===== config.mk =====
export PLATFORM = ihp-sg13g2
export DESIGN_NAME = symbol_timing_nco
export DESIGN_NICKNAME = d
export VERILOG_FILES = /design/src/rtl/symbol_timing_nco.sv
export SDC_FILE = /design/constraint.sdc
export NUM_CORES = 1
export LEC_CHECK = 0
export ABC_AREA = 1
export CAP_MARGIN = 20
export CORE_MARGIN = 20
export CORE_UTILIZATION = 40
export CTS_CLUSTER_SIZE = 4
export DETAILED_ROUTE_END_ITERATION = 16
export DONT_BUFFER_PORTS = 1
export GPL_ROUTABILITY_DRIVEN = 0
export SLEW_MARGIN = 40
export SYNTH_ARGS = -nofsm -noshare
export SYNTH_HDL_FRONTEND = slang
export SYNTH_SLANG_ARGS = --single-unit

===== constraint.sdc =====
create_clock -name clk -period 4.55 [get_ports clk]
set_clock_uncertainty 0.1 [all_clocks]
set_input_delay 0.2275 -clock clk [delete_from_list [all_inputs] [get_ports clk]]
set_output_delay 0.2275 -clock clk [all_outputs]
set_load 0.02 [all_outputs]

===== src/rtl/symbol_timing_nco.sv =====
// Symbol-timing NCO: PI loop filter driving a modulo-2^WA phase accumulator that
// strobes once per symbol with the fractional interval mu. Optional lock detector under NCO_LOCK_DET_EN.
module symbol_timing_nco #(
  parameter int OSF      = 20,
  parameter int WE       = 18,
  parameter int WA       = 32,
  parameter int WMU      = 16,
  parameter int KP_SHIFT = 4,
  parameter int KI_SHIFT = 8,
  parameter int INT_LIM  = 2**20,
  parameter int CTRL_LIM = 2**24,
  parameter int LOCK_THR = 512,
  parameter int LOCK_CNT = 64
) (
  input  logic                 clk,
  input  logic                 reset,
  input  logic signed [WE-1:0] e_in,
  input  logic                 e_valid_i,
  input  logic                 iq_val,
  output logic                 sym_valid_o,
  output logic [WMU-1:0]       mu_o,
  output logic signed [WA-1:0] ctrl_o,
  output logic                 lock_o
);

  localparam longint unsigned STEP_L =
    ((64'd1 << WA) + 64'(OSF) - 64'd1) / 64'(OSF);
  localparam logic [WA-1:0]     STEP       = WA'(STEP_L);
  localparam logic signed [WA:0] INT_LIM_W  = (WA+1)'(INT_LIM);
  localparam logic signed [WA:0] CTRL_LIM_W = (WA+1)'(CTRL_LIM);

  function automatic logic signed [WA-1:0] sat_lim(input logic signed [WA:0] x,
                                                   input logic signed [WA:0] lim);
    logic signed [WA:0] nlim;
    nlim = -lim;
    if (x > lim)       sat_lim = lim[WA-1:0];
    else if (x < nlim) sat_lim = nlim[WA-1:0];
    else               sat_lim = x[WA-1:0];
  endfunction

  logic signed [WA-1:0] integ;
  logic [WA-1:0]        acc;

  logic signed [WA-1:0] e_ext;
  logic signed [WA-1:0] e_kp;
  logic signed [WA-1:0] e_ki;
  logic signed [WA:0]   integ_sum;
  logic signed [WA-1:0] integ_next;
  logic signed [WA:0]   ctrl_sum;
  logic signed [WA-1:0] ctrl_next;
  logic [WA+1:0]        acc_sum;
  logic [WA-1:0]        acc_new;
  logic                 wrap;

  // Loop filter: both terms are summed one bit wider so saturation sees the true value
  always_comb begin
    e_ext      = {{(WA-WE){e_in[WE-1]}}, e_in};
    e_kp       = e_ext >>> KP_SHIFT;
    e_ki       = e_ext >>> KI_SHIFT;
    integ_sum  = {integ[WA-1], integ} + {e_ki[WA-1], e_ki};
    integ_next = sat_lim(integ_sum, INT_LIM_W);
    ctrl_sum   = {e_kp[WA-1], e_kp} + {integ_next[WA-1], integ_next};
    ctrl_next  = sat_lim(ctrl_sum, CTRL_LIM_W);
  end

  // Phase accumulator: two guard bits separate a real carry from a negative sum
  always_comb begin
    acc_sum = {2'b00, acc} + {2'b00, STEP} + {{2{ctrl_o[WA-1]}}, ctrl_o};
    acc_new = acc_sum[WA-1:0];
    wrap    = (acc_sum[WA+1:WA] == 2'b01) || (acc_new == '0);
  end

  always_ff @(posedge clk) begin
    if (reset) begin
      integ       <= '0;
      ctrl_o      <= '0;
      acc         <= '0;
      mu_o        <= '0;
      sym_valid_o <= 1'b0;
    end else begin
      if (e_valid_i) begin
        integ  <= integ_next;
        ctrl_o <= ctrl_next;
      end
      sym_valid_o <= 1'b0;
      if (iq_val) begin
        acc <= acc_new;
        if (wrap) begin
          mu_o        <= acc_new[WA-1 -: WMU];
          sym_valid_o <= ~sym_valid_o;
        end
      end
    end
  end

`ifdef NCO_LOCK_DET_EN
  localparam int CW = $clog2(LOCK_CNT + 1);

  logic [CW-1:0] lock_cnt;
  logic [WE:0]   e_abs;
  logic          e_small;

  always_comb begin
    e_abs   = e_in[WE-1] ? -{e_in[WE-1], e_in} : {e_in[WE-1], e_in};
    e_small = (e_abs < (WE+1)'(LOCK_THR));
  end

  // Lock detector: run of small errors; one large error drops lock immediately
  always_ff @(posedge clk) begin
    if (reset) begin
      lock_cnt <= '0;
      lock_o   <= 1'b0;
    end else if (e_valid_i && !e_small) begin
      lock_cnt <= '0;
      lock_o   <= 1'b0;
    end else begin
      if (e_valid_i && (lock_cnt != CW'(LOCK_CNT)))
        lock_cnt <= lock_cnt + 1'b1;
      lock_o <= (lock_cnt == CW'(LOCK_CNT));
    end
  end
`else
  assign lock_o = 1'b0;
`endif

endmodule


==> qor.csv, run 1 <==
metric;value;unit
status;finished, violations left;
violations;hold timing, fanout limit;
netlist_top_cells_count;135 x nand2_1, 120 x a21oi_1, 115 x o21ai_1;
synth_area_leader_cell;dfrbpq_1;
yosysMostFrequentCell;nand2_1;
grt_max_degree;40;
drv_cap;0;
routed_via_density;5.55;
ys_seq_elements;93;
worstHoldStart;e_valid_i;
num_vias;6303;
synth_cell_types;30;
final_layout_size_suffix_gt1_frac;0.0581;
antenna_found_initial;0;
finalWirelength;24.8;mm
report.final.setup_viol;0;
avgSynthCellArea;12.7;sq um
cts_tree;built;
post-route-util;0.465;
grtUsageTotal;0.0686;
path_common_cell;nand3_1;
rsz0062_at_grt;no;
fill_cells;1942;
synth.area.top_cells;dfrbpq_1 35%, a21oi_1 8.4%, o21ai_1 8.1%;
power;2910;uW
fmax;246;MHz
period_minus_slack;4.06;ns
power_leakage;1.10;uW
die_w;220;um
core;0.0312;sq mm
syn_inst;1015;
root_buffer;buf_8;
cts_buffer_depth;2;
pin_count;72;
hold_path.class;primary input to register;
tightest_slew;0.678;ns
synthToLayoutAreaGrowth;12.1;%
hold-path-endpoint;integ[14];
syn_area;0.0129;sq mm
p_per_area;201;mW/mm^2
drt_pass1_iterations;4;
grt_pass1_vias;6206;
tap_cells;0;
synth_top_area_share;0.352;
die_y;220;um
diodes;0;
rr_endpoint;mu_o[11];
cp_slowest_cell;dfrbpq_1;
drt_iter0_markers;239;
cts.htree.levels;4;
clock_latency;0.30;ns
startpoint_type;register;
wl_per_cell;21.8;um
path_max_fanout;7;
hold_violations;16;
cp.arrival;4.13;ns
synth_flop_cell;dfrbpq_1;
fin_hold_ws;-0.0166;ns
hold_depth;2;
fin_crit_sh;0.892;
cts-buffers-inserted;17;
die_area;0.0483;sq mm
maxSlewViolCount;0;
slew_headroom;0.730;
reg2reg_from;ctrl_o[0];
start_util;0.414;
drc;0;
cts.clk_slew.worst_paths;0.03;ns
startpoint;ctrl_o[0];
grt-ovfl-total;0;
rows;46;
fin_setup_tns;0;ns
r2r_slack;0.49;ns
slowest_delay;0.29;ns
criticalPathCategory;register to register;
dp_hpwl;17.1;mm
io_buffers;0;
yosysSeqAreaShare;0.352;
ir_drop;0.00569;V
worstRegToRegCells;38;
cp.required;4.62;ns
nNetsFinal;1157;
worstSetupEndpointType;register;
grt_pass1_wl;38.5;mm
drv_fanout;1;
yosysWarnings;1;
ant_nets;0;
clock-sinks;93;
==> cells in the final DEF (no fill, tap or decap) <==
cell type and n:
nand2b_2 1, a21o_1 5, a21oi_1 120, or2_1 6, tiehi 93, a22oi_1 3, inv_1 115, inv_4 1
and2_1 2, nor2_1 80, dfrbpq_1 93, nand2_2 40, xnor2_1 64, buf_16 16, nand2b_1 28, a21oi_2 3
nand4_1 6, buf_1 42, nor3_1 13, o21ai_1 115, nor2b_1 19, nor2_2 2, and3_1 6, xor2_1 56
nand3_1 47, nand2_1 135, tielo 1, dlygate4sd3_1 15, a221oi_1 1, nand3b_1 5, buf_8 1, buf_2 2
==> per-layer routing <==
metal,global-route usage,wire length (um),share of wire,up-vias
Metal5,0,0,0,-
Metal4,0,438,0.018,0
Metal3,0.109,10800,0.44,72
Metal2,0.172,13600,0.55,2746
Metal1,-,-,-,3485
==> logic make-up after synthesis <==
group,count (synthesis),synth area share
AO/OA/AOI/OAI,247,0.177
XOR/XNOR,120,0.135
buffers and inverters,163,0.0819
flip-flops,93,0.352
other,2,0.00112
AND/OR/NAND/NOR,390,0.254
==> final cells by class <==
type                            count  area [sq um]  share of cell area
Timing Repair Buffer               59           568              0.0392
Clock inverter                      3          16.3             0.00113
Multi-Input combinational cell    757          7310               0.504
Tie cell                           94           682              0.0470
Sequential cell                    93          4560               0.314
Inverter                          113           621              0.0428
Clock buffer                       17           749              0.0517
==> critical path, delay by kind of cell, from the launching register on <==
kind	cells	cell delay [ns]
AOI/OAI and AO/OA	11	1.21
buffers and inverters	3	0.31
DFF	1	0.29
and+or+nand+nor	24	2.02
==> timing repair <==
item | in CTS | in global routing
setup endpoints to repair | 0 | 4
gates resized for setup | 0 | 1
setup buffers | 0 | 4
hold buffers | 14 | 1
endpoints found under the hold margin | 62 | 1
==> sequential cells by signal (all words and copies together) (netlist names) <==
name / cells
acc: 32
integ: 22
mu_o: 16
ctrl_o: 22
sym_valid_o: 1
==> stage by stage <==
| stage | cell area (sq um) | std cells | hold WS (ns) | setup slack [ns] |
|---|---|---|---|---|
| after floorplan | 13600 | 1107 | 0.180 | 1.14 |
| after global placement | 13300 | 1082 | 0.187 | 0.457 |
| after detailed placement | 13300 | 1082 | 0.188 | 0.371 |
| after CTS | 14300 | 1116 | 0.00776 | 0.347 |
| after global routing | 14500 | 1136 | 0.0146 | 0.106 |
| final | 14500 | 1136 | -0.0166 | 0.491 |
==> power breakdown <==
part / switching [uW] / internal, uW
Combinational: 471 / 325
Sequential: 85.1 / 1230
Clock: 268 / 528
==> how the worst max path moves through the flow <==
stage	end	slack [ns]
4_1_cts	mu_o[5]	0.35
2_1_floorplan	mu_o[11]	1.14
3_3_place_gp	mu_o[7]	0.46
3_5_place_dp	mu_o[6]	0.37
5_1_grt	mu_o[11]	0.11
6_report	mu_o[11]	0.49
(Power assumes the default switching activity.)
==> run 2: changes to the inputs <==
--- a/config.mk
+++ b/config.mk
@@ -7,12 +7,13 @@
 export LEC_CHECK = 0
 export ABC_AREA = 1
 export CAP_MARGIN = 20
-export CORE_MARGIN = 20
+export CORE_MARGIN = 22
 export CORE_UTILIZATION = 40
 export CTS_CLUSTER_SIZE = 4
 export DETAILED_ROUTE_END_ITERATION = 16
 export DONT_BUFFER_PORTS = 1
 export GPL_ROUTABILITY_DRIVEN = 0
+export HOLD_SLACK_MARGIN = 0.05
 export SLEW_MARGIN = 40
 export SYNTH_ARGS = -nofsm -noshare
 export SYNTH_HDL_FRONTEND = slang
==> run 2 against run 1 <==
Compared with the run above: the flow finishes with violations (fanout limit); register-to-register slack worse by 0.07 ns; sequential share of layout area hardly changed; critical endpoint is now ctrl_o[30]; clock power is 1% lower; core utilization is 0.99 points lower; largest cell class unchanged.
==> qor.csv, run 2 (same netlist as run 1, synthesis figures left out) <==
metric;value;unit
status;finished, violations left;
violations;fanout limit;
nNetsFinal;1164;
final_layout_size_suffix_gt1_frac;0.0577;
p_per_area;200;mW/mm^2
clock-sinks;93;
fin_area;0.0145;sq mm
metal2_length;12.9;mm
finalWirelength;24.0;mm
antenna_found_initial;0;
hold_path.class;primary input to register;
placed_area;0.0134;sq mm
maxSlewViolCount;0;
die_area;0.0501;sq mm
io_buffers;0;
cts-buffers-inserted;17;
drc;0;
routed-wl-metal3;10.6;mm
die_w;224;um
drv_fanout;1;
startpoint_type;register;
root_buffer;buf_8;
top_regs;acc: 32 flops, ctrl_o: 22 flops, integ: 22 flops;
drv_cap;0;
path_max_fanout;6;
fin_crit_sh;0.907;
ant_nets;0;
worstSetupEndpointType;register;
rows;47;
routed_via_density;5.42;
fin_setup_tns;0;ns
synthToLayoutAreaGrowth;12.1;%
report.final.setup_viol;0;
grt_pass1_wl;37.2;mm
cp.required;4.64;ns
cts_buffer_depth;2;
num_vias;6197;
die_y;224;um
ir_drop;0.00404;V
drt_iter0_markers;215;
diodes;0;
cts.clk_slew.worst_paths;0.03;ns
clock_latency;0.31;ns
grt_max_degree;61;
cp.arrival;4.21;ns
criticalPathCategory;register to register;
hold_violations;0;
tightest_slew;0.679;ns
layout_common_cells;134 x nand2_1, 120 x a21oi_1, 115 x inv_1, 115 x o21ai_1;
final_common_cell;nand2_1;
dp.cells;1084;
cts.htree.levels;4;
grtUsageTotal;0.0627;
wl_metal4;532;um
largest_register_ff_count;32;
drt_pass1_iterations;4;
core;0.0319;sq mm
slowest_delay;0.38;ns
fin_hold_ws;0.0601;ns
start_util;0.406;
path_common_cell;nand2_2;
slew_headroom;0.729;
fmax;242;MHz
grt-ovfl-total;0;
layoutNonFillerInstCount;1143;
cts_tree;built;
cp_slowest_cell;dlygate4sd3_1;
power_leakage;1.14;uW
tap_cells;0;
top_register;acc;
pin_count;72;
dp_hpwl;17.2;mm
wl_per_cell;21.0;um
grt_pass1_vias;6101;
period_minus_slack;4.13;ns
-- run 2: cell count changes in the layout (fill, tap and decap cells not counted), sizes merged --
cell | previous run | this run
buf | 61 | 74
dlygate4sd3 | 15 | 9
-- run 2: layout make-up --
class	instances	area (sq um)
clock buffer	17	749
clock inverter	3	16.3
fill	2021	17400
inverter	113	621
multi-input combinational	757	7310
sequential	93	4560
tie	94	682
timing repair buffer	66	562
-- run 2: worst paths after layout --
path             from         end  slack [ns]  cells past startpoint
max          integ[0]  ctrl_o[30]        0.42                     38
max reg2reg  integ[0]  ctrl_o[30]        0.42                     38
min reg2reg    acc[0]      acc[0]        0.22                      2
min            iq_val      acc[0]        0.06                      3
-- run 2: where the power goes --
part	internal, uW	switching (uW)	total [uW]
sequential	1230	83.4	1320
clock	528	259	789
combinational	325	469	794
total	2090	812	2900
-- run 2: through the flow --
stage	util	worst slack (ns)	power [uW]
finish	0.455	0.424	2900
global route	0.455	-0.0128	3070
CTS	0.447	0.316	2920
detailed placement	0.419	0.421	2090
global placement	0.419	0.494	2080
floorplan	-	1.14	1970
-- run 2: critical path, delay by kind of cell, from the launching register on --
kind            cells  cell delay [ns]
compound gates      3             0.32
buf+inv             4             0.75
flops               1             0.21
simple gates       31             2.67
-- run 2: routing by layer --
metal   up-vias  global-route usage  share of wire
Metal1     3498                   -              -
Metal3       70               0.103           0.44
Metal2     2623               0.153           0.54
Metal4        6                   0          0.022
Metal5        -                   0         0.0010
-- run 2: timing repair --
item	CTS	global route
endpoints found under the setup margin	0	1
gates resized for setup	0	2
endpoints found under the hold margin	76	1
setup buffers	0	5
hold buffers	8	1
==> run 3: changes to the inputs <==
--- a/config.mk
+++ b/config.mk
@@ -7,8 +7,10 @@
 export LEC_CHECK = 0
 export ABC_AREA = 1
 export CAP_MARGIN = 20
+export CORE_ASPECT_RATIO = 0.7
 export CORE_MARGIN = 22
 export CORE_UTILIZATION = 40
+export CTS_CLUSTER_DIAMETER = 120
 export CTS_CLUSTER_SIZE = 4
 export DETAILED_ROUTE_END_ITERATION = 16
 export DONT_BUFFER_PORTS = 1
==> run 3 against run 2 <==
Compared with the run above: the flow still finishes with violations (fanout limit); core utilization increased by 0.26 points; via count increased by 1.5%; final area decreased by 0.26%; cell count decreased by 0.52%; worst setup slack improved by 0.0072 ns; largest cell class unchanged.
==> qor.csv, run 3 (same netlist as run 1, synthesis figures left out) <==
metric;value;unit
reg2reg_from;integ[0];
tap_cells;0;
root_buffer;buf_8;
antenna_found_initial;1;
hold_violations;0;
ant_nets;0;
final_layout_size_suffix_gt1_frac;0.0589;
power_leakage;1.13;uW
hold_depth;3;
slew_headroom;0.735;
tightest_slew;0.663;ns
final_common_cell;nand2_1;
period_minus_slack;4.12;ns
die_area;0.0504;sq mm
clock-sinks;93;
die_w;259;um
p_seq_frac;0.452;
switchingPower;822;uW
status;finished, violations left;
report.final.setup_viol;0;
grt_pass1_wl;37.2;mm
ir_drop;0.0131;V
worstRegToRegCells;45;
layout_common_cells;135 x nand2_1, 120 x a21oi_1, 115 x inv_1, 115 x o21ai_1, 93 x tiehi;
rr_endpoint;ctrl_o[30];
path_common_cell;nand2_2;
cts.clk_slew.worst_paths;0.03;ns
clock_latency;0.31;ns
top_register;acc;
pin_count;72;
cp.arrival;4.20;ns
fin_crit_sh;0.905;
core;0.0316;sq mm
dp_hpwl;17.8;mm
largest_register_ff_count;32;
wl_per_cell;21.2;um
fmax;243;MHz
violations;fanout limit;
drc;0;
diodes;0;
io_buffers;0;
drt_pass1_iterations;4;
cp_num_buf_inv;3;
finalWirelength;24.1;mm
cp.required;4.63;ns
startpoint_type;register;
path_max_fanout;6;
p_sw_frac;0.282;
worstHoldStart;iq_val;
cts_tree;built;
drt_iter0_markers;179;
drv_fanout;1;
num_vias;6287;
internal_power;2090;uW
routed_via_density;5.53;
p_per_area;201;mW/mm^2
worstSetupEndpointType;register;
cts_buffer_depth;2;
criticalPathCategory;register to register;
cts-buffers-inserted;17;
drv_cap;0;
combPwrFrac;0.275;
hold-path-endpoint;acc[0];
grtUsageTotal;0.0623;
r2r_slack;0.43;ns
layoutNonFillerInstCount;1137;
slowest_delay;0.38;ns
maxSlewViolCount;0;
grt-ovfl-total;0;
grt_pass1_vias;6327;
nNetsFinal;1158;
fin_ws;0.431;ns
post-route-util;0.457;
rows;39;
fin_setup_tns;0;ns
synthToLayoutAreaGrowth;11.8;%
hold_path.class;primary input to register;
pwr-share-clk;0.273;
crit_family;simple AND/OR/NAND/NOR gates;
cp_slowest_cell;dlygate4sd3_1;
die_y;194;um
dp_slack;0.423;ns
grt_max_degree;64;
dp.cells;1082;
start_util;0.409;
top_regs;acc: 32 flops, ctrl_o: 22 flops, integ: 22 flops;
cts.htree.levels;4;
## run 3: how the worst max path moves through the flow
stage              start    endpoint  cells after the start
2_1_floorplan  ctrl_o[1]    mu_o[11]                     38
3_3_place_gp   ctrl_o[1]     mu_o[0]                     37
3_5_place_dp   ctrl_o[1]     mu_o[1]                     37
4_1_cts         integ[0]  ctrl_o[30]                     41
5_1_grt         integ[0]  ctrl_o[30]                     42
6_report        integ[0]  ctrl_o[30]                     45
## run 3: repair_timing
item / CTS / global route
endpoints found under the setup margin: 0 / 5
resized for setup: 0 / 1
hold buffers: 8 / 0
endpoints found under the hold margin: 78 / 0
setup buffers: 0 / 2
## run 3: cell type report
| cell class | instances | area, sq um |
|---|---|---|
| clock buffer | 17 | 749 |
| clock inverter | 3 | 16.3 |
| fill | 1972 | 17200 |
| inverter | 113 | 621 |
| multi-input combinational | 757 | 7310 |
| sequential | 93 | 4560 |
| tie | 94 | 682 |
| timing repair buffer | 60 | 526 |
## run 3: metal layers
metal,share of wire,routed length [um],vias up,global-route usage
Metal3,0.48,11700,44,0.115
Metal2,0.50,12100,2750,0.136
Metal1,-,-,3493,-
Metal5,0,0,-,0
Metal4,0.015,350,0,0
## run 3: power by group through the flow
stage	combinational (uW)	sequential, uW	clock, uW
6_report	800	1320	793
3_3_place_gp	756	1330	0
3_5_place_dp	767	1330	0
5_1_grt	902	1330	844
2_1_floorplan	669	1300	0
4_1_cts	789	1320	811
## run 3: metrics by stage
step                hold slack (ns)  total power, uW  area [sq um]
global route                 0.0714             3070         14500
global placement              0.186             2080         13400
floorplan                     0.180             1970         13600
detailed placement            0.185             2100         13400
finish                       0.0565             2910         14500
CTS                          0.0676             2920         14200
## run 3: worst reg2reg max path: cells and delay by family (launching register included)
family / cells / stage delay, ns
buffers and inverters: 3 / 0.55
AO/OA/AOI/OAI: 3 / 0.30
AND/OR/NAND/NOR: 38 / 2.74
XOR/XNOR: 1 / 0.11
flip-flops: 1 / 0.21
